===== config.mk =====
export PLATFORM = ihp-sg13g2
export DESIGN_NAME = ldpc_cn_sched
export DESIGN_NICKNAME = d
export VERILOG_FILES = /design/src/rtl/ldpc_dec_pkg.sv /design/src/rtl/cn_sched_pipe.sv /design/src/rtl/ldpc_cn_sched.sv
export SDC_FILE = /design/constraint.sdc
export NUM_CORES = 1
export LEC_CHECK = 0
export BUFFER_PORTS_ARGS = -buffer_cell sg13g2_buf_4
export CELL_PAD_IN_SITES_DETAIL_PLACEMENT = 1
export CELL_PAD_IN_SITES_GLOBAL_PLACEMENT = 2
export CORE_ASPECT_RATIO = 1.5
export CORE_MARGIN = 20
export CORE_UTILIZATION = 37
export DETAILED_ROUTE_END_ITERATION = 12
export HOLD_SLACK_MARGIN = 0.03
export PLACE_DENSITY = 0.89
export SLEW_MARGIN = 20
export SYNTH_ARGS = -nofsm -noshare
export SYNTH_HDL_FRONTEND = slang
export SYNTH_HIERARCHICAL = 1
export SYNTH_SLANG_ARGS = --single-unit

===== constraint.sdc =====
create_clock -name clk -period 1.4 [get_ports clk]
set_input_delay 0.14 -clock clk [delete_from_list [all_inputs] [get_ports clk]]
set_output_delay 0.14 -clock clk [all_outputs]
set_load 0.05 [all_outputs]

===== src/rtl/ldpc_dec_pkg.sv =====
// Shared defaults and sequencer state type for the 204/102 layered LDPC decoder.
package ldpc_dec_pkg;

    localparam int unsigned N_GRP_DEF  = 17;
    localparam int unsigned GRP_W_DEF  = 5;
    localparam int unsigned CN_LAT_DEF = 2;
    localparam int unsigned ITER_W_DEF = 5;

    typedef enum logic [2:0] {
        StIdle,
        StIssue,
        StDrain,
        StEval,
        StDone
    } sched_state_e;

endpackage


===== src/rtl/cn_sched_pipe.sv =====
// Fixed-depth {vld, grp} delay line that tracks issued groups to writeback.
module cn_sched_pipe #(
    parameter int unsigned DEPTH = 2,
    parameter int unsigned GRP_W = 5
) (
    input  logic             clk,
    input  logic             rst,
    input  logic             in_vld,
    input  logic [GRP_W-1:0] in_grp,
    output logic             out_vld,
    output logic [GRP_W-1:0] out_grp,
    output logic             tail_empty
);

    logic [DEPTH-1:0] vld_q;
    logic [GRP_W-1:0] grp_q [DEPTH];
    logic [DEPTH-1:0] older;

    always_ff @(posedge clk) begin
        if (rst) begin
            vld_q <= '0;
            for (int i = 0; i < DEPTH; i++) begin
                grp_q[i] <= '0;
            end
        end else begin
            vld_q[0] <= in_vld;
            grp_q[0] <= in_grp;
            for (int i = 1; i < DEPTH; i++) begin
                vld_q[i] <= vld_q[i-1];
                grp_q[i] <= grp_q[i-1];
            end
        end
    end

    // Shifting out the top stage leaves only entries still behind the one now leaving.
    assign older      = vld_q << 1;
    assign tail_empty = !in_vld && (older == '0);
    assign out_vld    = vld_q[DEPTH-1];
    assign out_grp    = grp_q[DEPTH-1];

endmodule


===== src/rtl/ldpc_cn_sched.sv =====
// Check-node group / iteration sequencer. Early exit on convergence is enabled by
// defining CN_SCHED_EARLY_TERM_EN.
module ldpc_cn_sched
    import ldpc_dec_pkg::*;
#(
    parameter int unsigned N_GRP  = N_GRP_DEF,
    parameter int unsigned GRP_W  = GRP_W_DEF,
    parameter int unsigned CN_LAT = CN_LAT_DEF,
    parameter int unsigned ITER_W = ITER_W_DEF
) (
    input  logic              clk,
    input  logic              rst,
    input  logic              start,
    input  logic [ITER_W-1:0] max_iter,
    input  logic              cn_stall,
    input  logic              par_ok,
    output logic              busy,
    output logic              done,
    output logic              cn_vld,
    output logic [GRP_W-1:0]  cn_grp,
    output logic              wb_vld,
    output logic [GRP_W-1:0]  wb_grp,
    output logic [ITER_W-1:0] iter_cnt,
    output logic              dec_ok
);

    localparam logic [GRP_W-1:0] LastGrp = GRP_W'(N_GRP - 1);

    sched_state_e      state_q, state_d;
    logic [GRP_W-1:0]  grp_q, grp_d;
    logic [ITER_W-1:0] iter_q, iter_d;
    logic [ITER_W-1:0] max_q, max_d;
    logic              all_ok_q, all_ok_d;
    logic              dec_ok_q, dec_ok_d;
    logic              tail_empty;
    logic              early_term;

`ifdef CN_SCHED_EARLY_TERM_EN
    assign early_term = all_ok_q;
`else
    assign early_term = 1'b0;
`endif

    cn_sched_pipe #(
        .DEPTH (CN_LAT),
        .GRP_W (GRP_W)
    ) u_pipe (
        .clk        (clk),
        .rst        (rst),
        .in_vld     (cn_vld),
        .in_grp     (cn_grp),
        .out_vld    (wb_vld),
        .out_grp    (wb_grp),
        .tail_empty (tail_empty)
    );

    always_ff @(posedge clk) begin
        if (rst) begin
            state_q  <= StIdle;
            grp_q    <= '0;
            iter_q   <= '0;
            max_q    <= '0;
            all_ok_q <= 1'b0;
            dec_ok_q <= 1'b0;
        end else begin
            state_q  <= state_d;
            grp_q    <= grp_d;
            iter_q   <= iter_d;
            max_q    <= max_d;
            all_ok_q <= all_ok_d;
            dec_ok_q <= dec_ok_d;
        end
    end

    always_comb begin
        state_d  = state_q;
        grp_d    = grp_q;
        iter_d   = iter_q;
        max_d    = max_q;
        all_ok_d = all_ok_q;
        dec_ok_d = dec_ok_q;
        busy     = 1'b0;
        done     = 1'b0;
        cn_vld   = 1'b0;
        cn_grp   = '0;

        if (wb_vld && !par_ok) begin
            all_ok_d = 1'b0;
        end

        unique case (state_q)
            StIdle: begin
                if (start) begin
                    iter_d   = '0;
                    max_d    = (max_iter == '0) ? ITER_W'(1) : max_iter;
                    grp_d    = '0;
                    all_ok_d = 1'b1;
                    state_d  = StIssue;
                end
            end
            StIssue: begin
                busy   = 1'b1;
                cn_vld = !cn_stall;
                cn_grp = grp_q;
                if (!cn_stall) begin
                    if (grp_q == LastGrp) begin
                        state_d = StDrain;
                    end else begin
                        grp_d = grp_q + 1'b1;
                    end
                end
            end
            StDrain: begin
                busy = 1'b1;
                if (tail_empty) begin
                    state_d = StEval;
                end
            end
            StEval: begin
                busy     = 1'b1;
                iter_d   = iter_q + 1'b1;
                dec_ok_d = all_ok_q;
                if ((iter_d == max_q) || early_term) begin
                    state_d = StDone;
                end else begin
                    grp_d    = '0;
                    all_ok_d = 1'b1;
                    state_d  = StIssue;
                end
            end
            StDone: begin
                done    = 1'b1;
                state_d = StIdle;
            end
            default: state_d = StIdle;
        endcase
    end

    assign iter_cnt = iter_q;
    assign dec_ok   = dec_ok_q;

endmodule


# ---- Word level (Yosys, flattened, before mapping)
# Memory sizes are Yosys's and may differ from the RTL's.
# Cells that the tools add are included.
dict set report word_totals {
  latchBits 0
  rom_bits 0
  ram_bits 10
  in_bits 10
  wordCells 65
  out_inout_bits 20
  n_memories 1
  reg_bits 22
}
# name depth word_bits rd rd_ports_with_merged_regs wr line_no
set memory_table {}
lappend memory_table {u_pipe.grp_q 2 5 2 0 2 cn_sched_pipe.sv:16} ;# logic [GRP_W-1:0] grp_q [DEPTH];
dict set report classes {
  reduce_logical 15
  n_lt_le_gt_ge 0
  mul 0
  n_shift 0
  muxes 26
  n_div 0
  n_eq_ne 12
  bitwise 2
  add_sub_neg 2
}
# cell n
set op_table {}
lappend op_table {{5-bit 2-to-1 mux} 8}
lappend op_table {{3-bit 2-to-1 mux} 5}
lappend op_table {{5-bit case mux with 3 select lines} 1}
lappend op_table {{2-bit != test, second input constant} 6}
lappend op_table {{3-bit case mux with 4 select lines} 1}
lappend op_table {{5-bit by 1-bit adder with 5-bit output, second input constant} 2}
lappend op_table {{5-bit case mux with 2 select lines} 1}
lappend op_table {{1-bit 2-to-1 mux} 9}
lappend op_table {{3-bit by 2-bit equality test with 1-bit output, second input constant} 2}
lappend op_table {{5-bit equality test} 1}
lappend op_table {{5-bit equality test, second input constant} 1}
lappend op_table {{5-bit zero test} 1}
lappend op_table {{5-bit AND reduction} 1}
lappend op_table {{2-bit AND reduction} 2}
lappend op_table {{4-bit AND reduction} 1}
lappend op_table {{3-bit by 1-bit equality test with 1-bit output, second input constant} 1}
lappend op_table {{3-bit equality test, second input constant} 1}
lappend op_table {{1-bit zero test} 3}
lappend op_table {{3-bit zero test} 1}
lappend op_table {{3-bit nonzero test} 1}
lappend op_table {{3-bit OR reduction} 1}
lappend op_table {{1-bit logical AND} 2}
lappend op_table {{2-bit zero test} 1}
lappend op_table {{1-bit bitwise OR} 2}
lappend op_table {{2 further kinds} 2}

# ---- Depth between registers and ports, before layout
# Gate-level depths: netlist of run 1.
dict set report depth {
  depth_word 6
  mapped_depth 8
  ltp_nobuf 7
}

# ---- By module
# The synthesis of run 1 kept the hierarchy.
# mod seq_area_each_um2 area_each_um2 n_inst cells_per_inst
set by_module_without_submodules {}
lappend by_module_without_submodules {ldpc_cn_sched 979.8 2275.2 1 160}
lappend by_module_without_submodules {cn_sched_pipe 587.9 829.2 1 32}

# ---- Worst setup path after synthesis of run 1
# No wires, ideal clock.
dict set report synth_path {
  kind {reg2reg}
  startpoint {reg state_q[0]}
  endpoint {reg state_q[0]}
  setup_time_ns 0.133
  path_stages_with_launch 8
  t_required_ns 1.267
  arrival_time_ns 1.313
  path_slack_ns -0.046
  path_buffers 0
  cell_sequence {dfrbpq_1 -> nand2b_1 -> nor3_1 -> nor2_1 -> nand2_1 -> nand3_1 -> nand3b_1 -> a221oi_1}
}
dict set report synth_via {
  elab_chain_len 6
}
# element line_no
set synth_lines {}
lappend synth_lines {{from (decl)} ldpc_cn_sched.sv:29} ;# sched_state_e state_q, state_d;
lappend synth_lines {{from (signal assigned)} ldpc_cn_sched.sv:59} ;# state_q <= StIdle;
lappend synth_lines {{from (signal assigned)} ldpc_cn_sched.sv:66} ;# state_q <= state_d;
lappend synth_lines {{3-bit by 1-bit equality test with 1-bit output} ldpc_cn_sched.sv:91} ;# unique case (state_q)
lappend synth_lines {{1-bit 2-to-1 mux} ldpc_cn_sched.sv:91}
lappend synth_lines {{via cn_vld} ldpc_cn_sched.sv:19} ;# output logic cn_vld,
lappend synth_lines {{1-bit zero test} cn_sched_pipe.sv:37} ;# assign tail_empty = !in_vld && (older == '0);
lappend synth_lines {{1-bit logical AND} cn_sched_pipe.sv:37}
lappend synth_lines {{via tail_empty} ldpc_cn_sched.sv:35} ;# logic tail_empty;
lappend synth_lines {{2-bit != test (no line)} -}
lappend synth_lines {{4-bit AND reduction (no line)} -}
# The timed path passes the listed nets, and every way through them passes these cells.
# A chain may end at the register's enable or synchronous reset.

# ---- Worst setup path in the final report of run 1
dict set report layout_path {
  startpoint {reg state_q[0]}
  endpoint {out cn_grp[3]}
}
dict set report layout_via {
  elab_chain_len 2
}
# element line_no
set layout_lines {}
lappend layout_lines {{3-bit by 1-bit equality test with 1-bit output} ldpc_cn_sched.sv:91}
lappend layout_lines {{5-bit 2-to-1 mux} ldpc_cn_sched.sv:91}
lappend layout_lines {{to (decl)} ldpc_cn_sched.sv:20} ;# output logic [GRP_W-1:0] cn_grp,
# Every way passes these cells.

==> results.yml, run 1 <==
status:
  status: "complete, no violations"
sta:
  min_period_ps: 1240
  hold_violations: 0
  final-setup-viol-count: 0
  report.final.slew_viol_count: 0
  fin_ws_ps: 165
  rsz0062_at_grt: "no"
  tightest_slew_ps: 295
  tns_ps: 0
  slew_headroom_pct: 88.2
  fin_hold_ws_ps: 73.1
  fmax_ghz: 0.809
  drv_fanout: 0
  min_period_over_period_pct: 88.2
  skew_ps: 4.76
clocking:
  cts.sinks: 32
  ctsResizeCount: 0
  clk_latency_ps: 220
  cts_buffers: 9
  h-tree-depth: 3
  cts_tree: "done"
  root_buffer: "buf_4"
  cts_hold_buffers: 0
  max-clock-path-buffers: 2
  clk_pin_slew_ps: 40
floorplanning:
  num_tap_cells: 0
  top_level_ports: 30
  die_area_mm2: 0.0175
  num_rows: 28
  die_w_um: 115
  coreArea_mm2: 0.00787
  start_util_pct: 39.4
  die_y_um: 152
synthesis:
  synth_cell_types: 29
  avgSynthCellArea_um2: 16.2
  syn_area_mm2: 0.00310
  syn_inst: 192
  yosys.area_share.simple_pct: 27.2
  synth-compound-area-share_pct: 12.6
  ys_seq_elements: 32
  synthXorXnorAreaFrac_pct: 1.40
  ys.flop_type: "dfrbpq_1"
  ys_warn_count: 4
  ys_seq_area_share_pct: 50.5
  synth_comb_area_leader: "simple AND/OR/NAND/NOR gates"
  synthMuxAreaShare_pct: 1.87
critical_path:
  r2r_end: "grp_q[4]"
  path_buf_inv: 1
  reg2reg_from: "iter_cnt[2]"
  start_kind: "flop"
  slowest_stage: "dfrbpq_1"
  crit_family: "simple AND/OR/NAND/NOR gates"
  required_ps: 1260
  crit_chain: "nand2b_1 -> nor3_1 -> buf_4"
  cpPeakStageDelay_ps: 240
  r2r_setup_slack_ps: 200
  endpoint_kind: "output pin"
  crit_fanout: 8
  arrival_ps: 1100
  path_class: "flop to output pin"
  rr_worst_depth: 7
global_routing:
  antenna_found_initial: 0
  grt_pass1_vias: 1436
  grt.total_usage_pct: 4.98
  grt_first_pass_wirelength_um: 9270
  overflow: 0
  grt_max_degree: 9
routing:
  drtPass1Iterations: 4
  dr_wl_metal4_um: 54
  drt-metal2-wl_um: 3490
  postRouteAntennaNets: 0
  wl_metal3_um: 2190
  top_layer: "Metal4"
  wl_um: 5730
  post_drt_via_cell_ratio: 5.38
  vias: 1399
  drc_errors: 0
  wire_per_inst_um: 22.0
  drtIter0Drc: 74
cells_and_area:
  layout.nets: 272
  final_area_mm2: 0.00383
  antenna_cells: 0
  syn2layout_area_growth_pct: 23.3
  drive_gt1_share_pct: 20.4
pwr:
  combPwrFrac_pct: 6.6
  p_clk_share_pct: 24.2
  pwr-share-seq_pct: 69.2
  p_int_mw: 1.54
  leakage_nw: 241
  p_sw_mw: 0.291
  ir_drop_v: 0.00401
  power.density_mw_per_mm2: 478
  swShare_pct: 15.9
place:
  place_ws_ps: 107
  gp_congestion: 0.493
  dp_hpwl_um: 4490
  io_buffers: 29
  dpl-instance-area_mm2: 0.00367
hold_path:
  min_path_cells: 2
  hp-class: "primary input to flop"
  min_from: "rst"
  whs_endpoint: "u_pipe/vld_q[1]"
run:
  drv_cap: 0
[flip-flops by register name (all words and copies together), names as in the netlist]
name and flops:
grp_q 5, dec_ok 1, iter_cnt 5, all_ok_q 1, max_q 5, state_q 3, u_pipe/grp_q 10, u_pipe/vld_q 2
[worst max-delay path by stage]
stage | start | endpoint | slack [ps] | cells past startpoint
floorplan | state_q[0] | u_pipe/grp_q[0][0] | 100 | 3
global placement | iter_cnt[2] | grp_q[3] | 170 | 5
detailed placement | iter_cnt[2] | grp_q[0] | 110 | 5
CTS | iter_cnt[2] | grp_q[0] | 90 | 5
global route | state_q[0] | cn_grp[1] | 60 | 3
finish | state_q[0] | cn_grp[3] | 160 | 3
[synth_stat cells, drive strengths merged, types with 4 or more instances]
master / n / area [um2]
dfrbpq: 32 / 1570
nand2: 25 / 181
a21oi: 18 / 163
nor2b: 18 / 203
nor2: 14 / 102
o21ai: 12 / 109
buf: 11 / 142
nor3: 10 / 90.7
inv: 8 / 43.5
nand2b: 8 / 72.6
a221oi: 5 / 72.6
and2: 5 / 45.4
nand3: 4 / 36.3
[cells in the final DEF (no fill, tap or decap), types with 2 or more instances in the layout]
master	count
a21o_1	2
a21oi_1	18
a221oi_1	5
a22oi_1	2
and2_1	5
buf_1	10
buf_4	39
dfrbpq_1	32
inv_1	8
mux2_2	2
nand2_1	25
nand2b_1	8
nand3_1	4
nand3b_1	3
nand4_1	2
nor2_1	14
nor2b_1	7
nor2b_2	11
nor3_1	9
nor4_1	2
o21ai_1	12
or2_1	2
tiehi	32
xnor2_1	2
[power by group through the flow]
| stage | Combinational, mW | Sequential [mW] | Clock (mW) |
|---|---|---|---|
| 2_1_floorplan | 0.0854 | 1.28 | 0 |
| 3_3_place_gp | 0.120 | 1.28 | 0 |
| 3_5_place_dp | 0.120 | 1.28 | 0 |
| 4_1_cts | 0.121 | 1.26 | 0.458 |
| 5_1_grt | 0.136 | 1.27 | 0.499 |
| 6_report | 0.121 | 1.27 | 0.443 |
[layer usage]
metal	global-route usage, %	vias to the layer above
Metal4	0	0
Metal1	-	777
Metal2	14.0	612
Metal3	6.62	10
Metal5	0	-
[cell families after synthesis]
family	Yosys count
AO/OA/AOI/OAI	39
XOR/XNOR	3
buffers and inverters	19
flip-flops	32
multiplexers	3
other	2
AND/OR/NAND/NOR	94
[per-stage QoR]
| stage | power (mW) | instances | utilization, % |
|---|---|---|---|
| 2_1_floorplan | 1.36 | 222 | - |
| 3_3_place_gp | 1.40 | 249 | 46.7 |
| 3_5_place_dp | 1.40 | 249 | 46.7 |
| 4_1_cts | 1.84 | 258 | 48.3 |
| 5_1_grt | 1.90 | 260 | 48.6 |
| 6_report | 1.83 | 260 | 48.6 |
[cell type report]
class / count / area (um2)
fillers: 580 / 4050
flip-flops and latches: 32 / 1570
multi-input cells: 139 / 1340
repair buffers: 40 / 508
tie cells: 32 / 232
clock buffers: 9 / 131
inverters: 8 / 43.5
[what timing repair did]
item / 4_1_cts / 5_1_grt
endpoints found under the setup margin: 0 / 1
setup buffers: 0 / 2
endpoints found under the hold margin: 0 / 0
Note: power is estimated with default switching activity, not from simulation.
==> run 2, diff against run 1 <==
- TNS_END_PERCENT: not set -> 10
- clock period: 1.4 -> 1.15 ns (I/O delays scaled with it)
==> run 2 against run 1 <==
Effect of this change: setup slack worse by 130 ps; sequential power up 21%; register-to-register slack worse by 170 ps; critical endpoint is now grp_q[1].
==> results.yml, run 2 (synthesis results as in run 1) <==
clocking:
  clk_latency_ps: 220
  cts_buffers: 9
  cts_tree: "done"
  h-tree-depth: 3
  cts.sinks: 32
  root_buffer: "buf_4"
  max-clock-path-buffers: 2
  clk_pin_slew_ps: 40
cells_and_area:
  final_area_mm2: 0.00403
  drive_gt1_share_pct: 24.8
  largest_reg_flops: 10
  multi_input_area_mm2: 0.00138
  final_util_pct: 51.2
  layout_common_cells: "buf_4, tiehi, dfrbpq_1"
  regMostFlops: "u_pipe/grp_q"
  layout.nets: 286
  num-fill-cells: 580
  syn2layout_area_growth_pct: 29.9
  fin_cells: 274
  antenna_cells: 0
  regArea_mm2: 0.00157
  final_common_cell: "buf_4"
routing:
  drtIter0Drc: 87
  wire_per_inst_um: 22.4
  wl_um: 6130
  post_drt_via_cell_ratio: 5.16
  drc_errors: 0
  postRouteAntennaNets: 0
  drtPass1Iterations: 4
  vias: 1415
global_routing:
  grt_pass1_vias: 1487
  antenna_found_initial: 0
  grt_first_pass_wirelength_um: 9710
  overflow: 0
  grt.total_usage_pct: 5.24
  grt_max_degree: 9
sta:
  drv_fanout: 0
  fin_hold_ws_ps: 51.7
  tightest_slew_ps: 231
  rsz0062_at_grt: "yes"
  tns_ps: 0
  final-setup-viol-count: 0
  min_period_over_period_pct: 97.3
  report.final.slew_viol_count: 0
  slew_headroom_pct: 90.8
  min_period_ps: 1120
  fmax_ghz: 0.893
  hold_violations: 0
  skew_ps: 6.65
  fin_ws_ps: 30.7
status:
  status: "complete, no violations"
place:
  dpl-instance-area_mm2: 0.00377
  gp_congestion: 0.492
  dp_hpwl_um: 4900
  io_buffers: 29
  dp.cells: 261
  place_ws_ps: -66.4
floorplanning:
  coreArea_mm2: 0.00787
  die_w_um: 115
  die_y_um: 152
  num_rows: 28
  top_level_ports: 30
  die_area_mm2: 0.0175
  num_tap_cells: 0
  start_util_pct: 39.4
run:
  drv_cap: 0
critical_path:
  crit_fanout: 5
  path_class: "flop to flop"
  start_kind: "flop"
  required_ps: 1230
  arrival_ps: 1200
  endpoint_kind: "flop"
pwr:
  leakage_nw: 232
  power_mw: 2.25
  ir_drop_v: 0.00413
  power.density_mw_per_mm2: 557
hold_path:
  hp-class: "primary input to flop"
==> run 2: cell types whose count changed in the layout (fill, tap and decap cells not counted), moves of 4 or more <==
| cell | delta |
|---|---|
| dfrbpq_1 | -4 |
| buf_4 | -6 |
| buf_1 | +8 |
| nor3_2 | +4 |
| nor3_1 | -4 |
| buf_8 | +6 |
| dfrbpq_2 | +4 |
| buf_2 | +6 |
==> run 2: report_power, final <==
group / switching (mW) / total, mW / internal, mW
sequential: 0.00920 / 1.54 / 1.53
clock: 0.256 / 0.542 / 0.285
combinational: 0.0976 / 0.164 / 0.0668
==> run 2: area by class of cell <==
type | instances | share of cell area [%]
timing repair buffer | 54 | 16.7
inverter | 8 | 1.08
tie | 32 | 5.76
sequential | 32 | 39.1
multi-input combinational | 139 | 34.1
clock buffer | 9 | 3.24
==> run 2: final timing paths <==
check	slack, ps	endpoint	depth (start not counted)	start
worst max register to register	30	grp_q[1]	6	iter_cnt[2]
worst min register to register	260	u_pipe/grp_q[0][6]	1	u_pipe/grp_q[0][1]
worst min-delay path	50	u_pipe/vld_q[1]	2	rst
worst max-delay path	30	grp_q[1]	6	iter_cnt[2]
==> run 2: per-layer routing <==
layer	global-route usage, %	vias up	wire [um]
Metal1	-	806	-
Metal2	14.8	594	3860
Metal3	6.87	15	2210
Metal4	0	0	63
Metal5	0	-	0
==> run 2: worst max-delay path, cell delays in order (launching register included) <==
cell and delay (ps):
dfrbpq_2 190, xnor2_1 120, mux2_1 190, o21ai_1 120, nand3_1 120, buf_4 110, a221oi_1 130
==> run 2: timing repair <==
action,4_1_cts,5_1_grt
endpoints found under the setup margin,9,14
pin swaps,1,10
gates resized for setup,2,16
gates cloned,0,0
setup buffers,2,2
hold buffers,0,0
==> run 3, diff against run 2 <==
- GPL_ROUTABILITY_DRIVEN: not set -> 0
- PLACE_DENSITY: 0.89 -> not set
- PLACE_DENSITY_LB_ADDON: not set -> 0.1
==> run 3 against run 2 <==
Effect of this change: critical path depth shrank 2; largest power group unchanged; die area stayed put; utilization is 0.23 points higher; worst hold slack gained 9.0 ps; largest cell class unchanged; sequential cell count unchanged.
==> results.yml, run 3 (synthesis results as in run 1) <==
run:
  drv_cap: 0
critical_path:
  cp.depth: 4
  start_kind: "flop"
  crit_family: "simple AND/OR/NAND/NOR gates"
  path_class: "flop to output pin"
  rr_worst_depth: 7
  cpPeakStageDelay_ps: 210
  crit_chain: "nand2b_2 -> buf_2 -> nor3_2 -> buf_8"
  slowest_stage: "dfrbpq_2"
  path_buf_inv: 2
  endpoint_kind: "output pin"
  reg2reg_from: "iter_cnt[4]"
  r2r_end: "grp_q[4]"
  r2r_setup_slack_ps: 30
  required_ps: 1030
  crit_fanout: 7
  arrival_ps: 1000
clocking:
  clk_latency_ps: 220
  cts_tree: "done"
  cts.sinks: 32
  root_buffer: "buf_4"
  clk_pin_slew_ps: 40
  max-clock-path-buffers: 2
  cts_buffers: 9
  h-tree-depth: 3
routing:
  drtIter0Drc: 122
  drtPass1Iterations: 4
  post_drt_via_cell_ratio: 5.34
  vias: 1485
  drc_errors: 0
  wl_um: 6520
  postRouteAntennaNets: 0
  wire_per_inst_um: 23.4
sta:
  min_period_over_period_pct: 97.4
  final-setup-viol-count: 0
  hold_violations: 0
  tightest_slew_ps: 237
  min_period_ps: 1120
  fmax_ghz: 0.893
  report.final.slew_viol_count: 0
  drv_fanout: 0
  rsz0062_at_grt: "yes"
  slew_headroom_pct: 90.5
  skew_ps: 7.19
floorplanning:
  num_rows: 28
  num_tap_cells: 0
  die_y_um: 152
  coreArea_mm2: 0.00787
  start_util_pct: 39.4
  die_area_mm2: 0.0175
  die_w_um: 115
  top_level_ports: 30
cells_and_area:
  regArea_mm2: 0.00158
  syn2layout_area_growth_pct: 30.5
  layout.nets: 290
  multi_input_area_mm2: 0.00140
  regMostFlops: "u_pipe/grp_q"
  final_common_cell: "buf_4"
  antenna_cells: 0
  largest_reg_flops: 10
  layout_common_cells: "buf_4, tiehi, dfrbpq_1"
  drive_gt1_share_pct: 25.5
  num-fill-cells: 560
  final_util_pct: 51.4
global_routing:
  grt.total_usage_pct: 5.40
  overflow: 0
  grt_pass1_vias: 1479
  grt_max_degree: 9
  antenna_found_initial: 0
  grt_first_pass_wirelength_um: 10200
hold_path:
  whs_endpoint: "u_pipe/vld_q[0]"
  hp-class: "primary input to flop"
  min_from: "rst"
  min_path_cells: 2
place:
  io_buffers: 29
  dp_hpwl_um: 5220
pwr:
  power.density_mw_per_mm2: 554
  ir_drop_v: 0.00479
  power_mw: 2.24
  leakage_nw: 232
status:
  status: "complete, no violations"
-- run 3: cell count changes in the layout (fill, tap and decap cells not counted) --
cell	before	now
nand2b_2	0	1
nand2b_1	8	7
buf_8	6	3
buf_4	33	35
nor4_2	0	1
buf_2	6	5
dfrbpq_1	28	27
buf_1	18	24
nor2_1	14	12
dfrbpq_2	4	5
nor4_1	2	1
nor2_2	0	2
-- run 3: per-layer routing --
| metal | track usage (%) | wire, um | vias to the layer above | share of wire, % |
|---|---|---|---|---|
| Metal5 | 0 | 0 | - | 0 |
| Metal4 | 0 | 84 | 0 | 1.3 |
| Metal1 | - | - | 814 | - |
| Metal3 | 6.59 | 2210 | 23 | 34 |
| Metal2 | 15.9 | 4220 | 648 | 65 |
-- run 3: stage by stage --
| step | cells | setup slack [ps] | hold slack (ps) | area [um2] | setup TNS [ps] |
|---|---|---|---|---|---|
| 2_1_floorplan | 222 | -153 | 168 | 3330 | -1260 |
| 3_3_place_gp | 263 | 28.9 | 248 | 3780 | 0 |
| 3_5_place_dp | 263 | -10.5 | 253 | 3780 | -12.5 |
| 4_1_cts | 274 | -24.7 | 54.1 | 3970 | -46.4 |
| 5_1_grt | 278 | -60.8 | 46.4 | 4050 | -300 |
| 6_report | 278 | 30.1 | 60.8 | 4050 | 0 |
-- run 3: worst max-delay path by stage --
stage / startpoint / endpoint / slack (ps)
floorplan: state_q[0] / u_pipe/grp_q[0][0] / -150
global placement: iter_cnt[4] / state_q[0] / 30
detailed placement: iter_cnt[4] / state_q[0] / -10
CTS: iter_cnt[4] / state_q[0] / -20
global route: iter_cnt[2] / grp_q[2] / -60
finish: state_q[1] / cn_vld / 30
-- run 3: layout make-up --
type / count / area share, %
timing repair buffer: 58 / 16.5
clock buffer: 9 / 3.23
tie: 32 / 5.73
sequential: 32 / 38.9
multi-input combinational: 139 / 34.5
inverter: 8 / 1.08
-- run 3: timing repair --
action | CTS | global route
resized for setup | 7 | 13
pin swaps | 0 | 12
endpoints found under the setup margin | 7 | 13
hold buffers | 0 | 0
setup buffers | 2 | 4
-- run 3: where the power goes --
group | internal, mW | total (mW) | switching (mW)
combinational | 0.0694 | 0.170 | 0.100
sequential | 1.53 | 1.54 | 0.00919
clock | 0.285 | 0.534 | 0.248
total | 1.89 | 2.24 | 0.358
-- run 3: worst reg2reg max path, stage by stage, from the launching register on --
cell	delay, ps
dfrbpq_2	200
xor2_1	150
mux2_2	210
mux2_2	150
nand3_1	50
buf_2	100
buf_1	80
o21ai_1	50
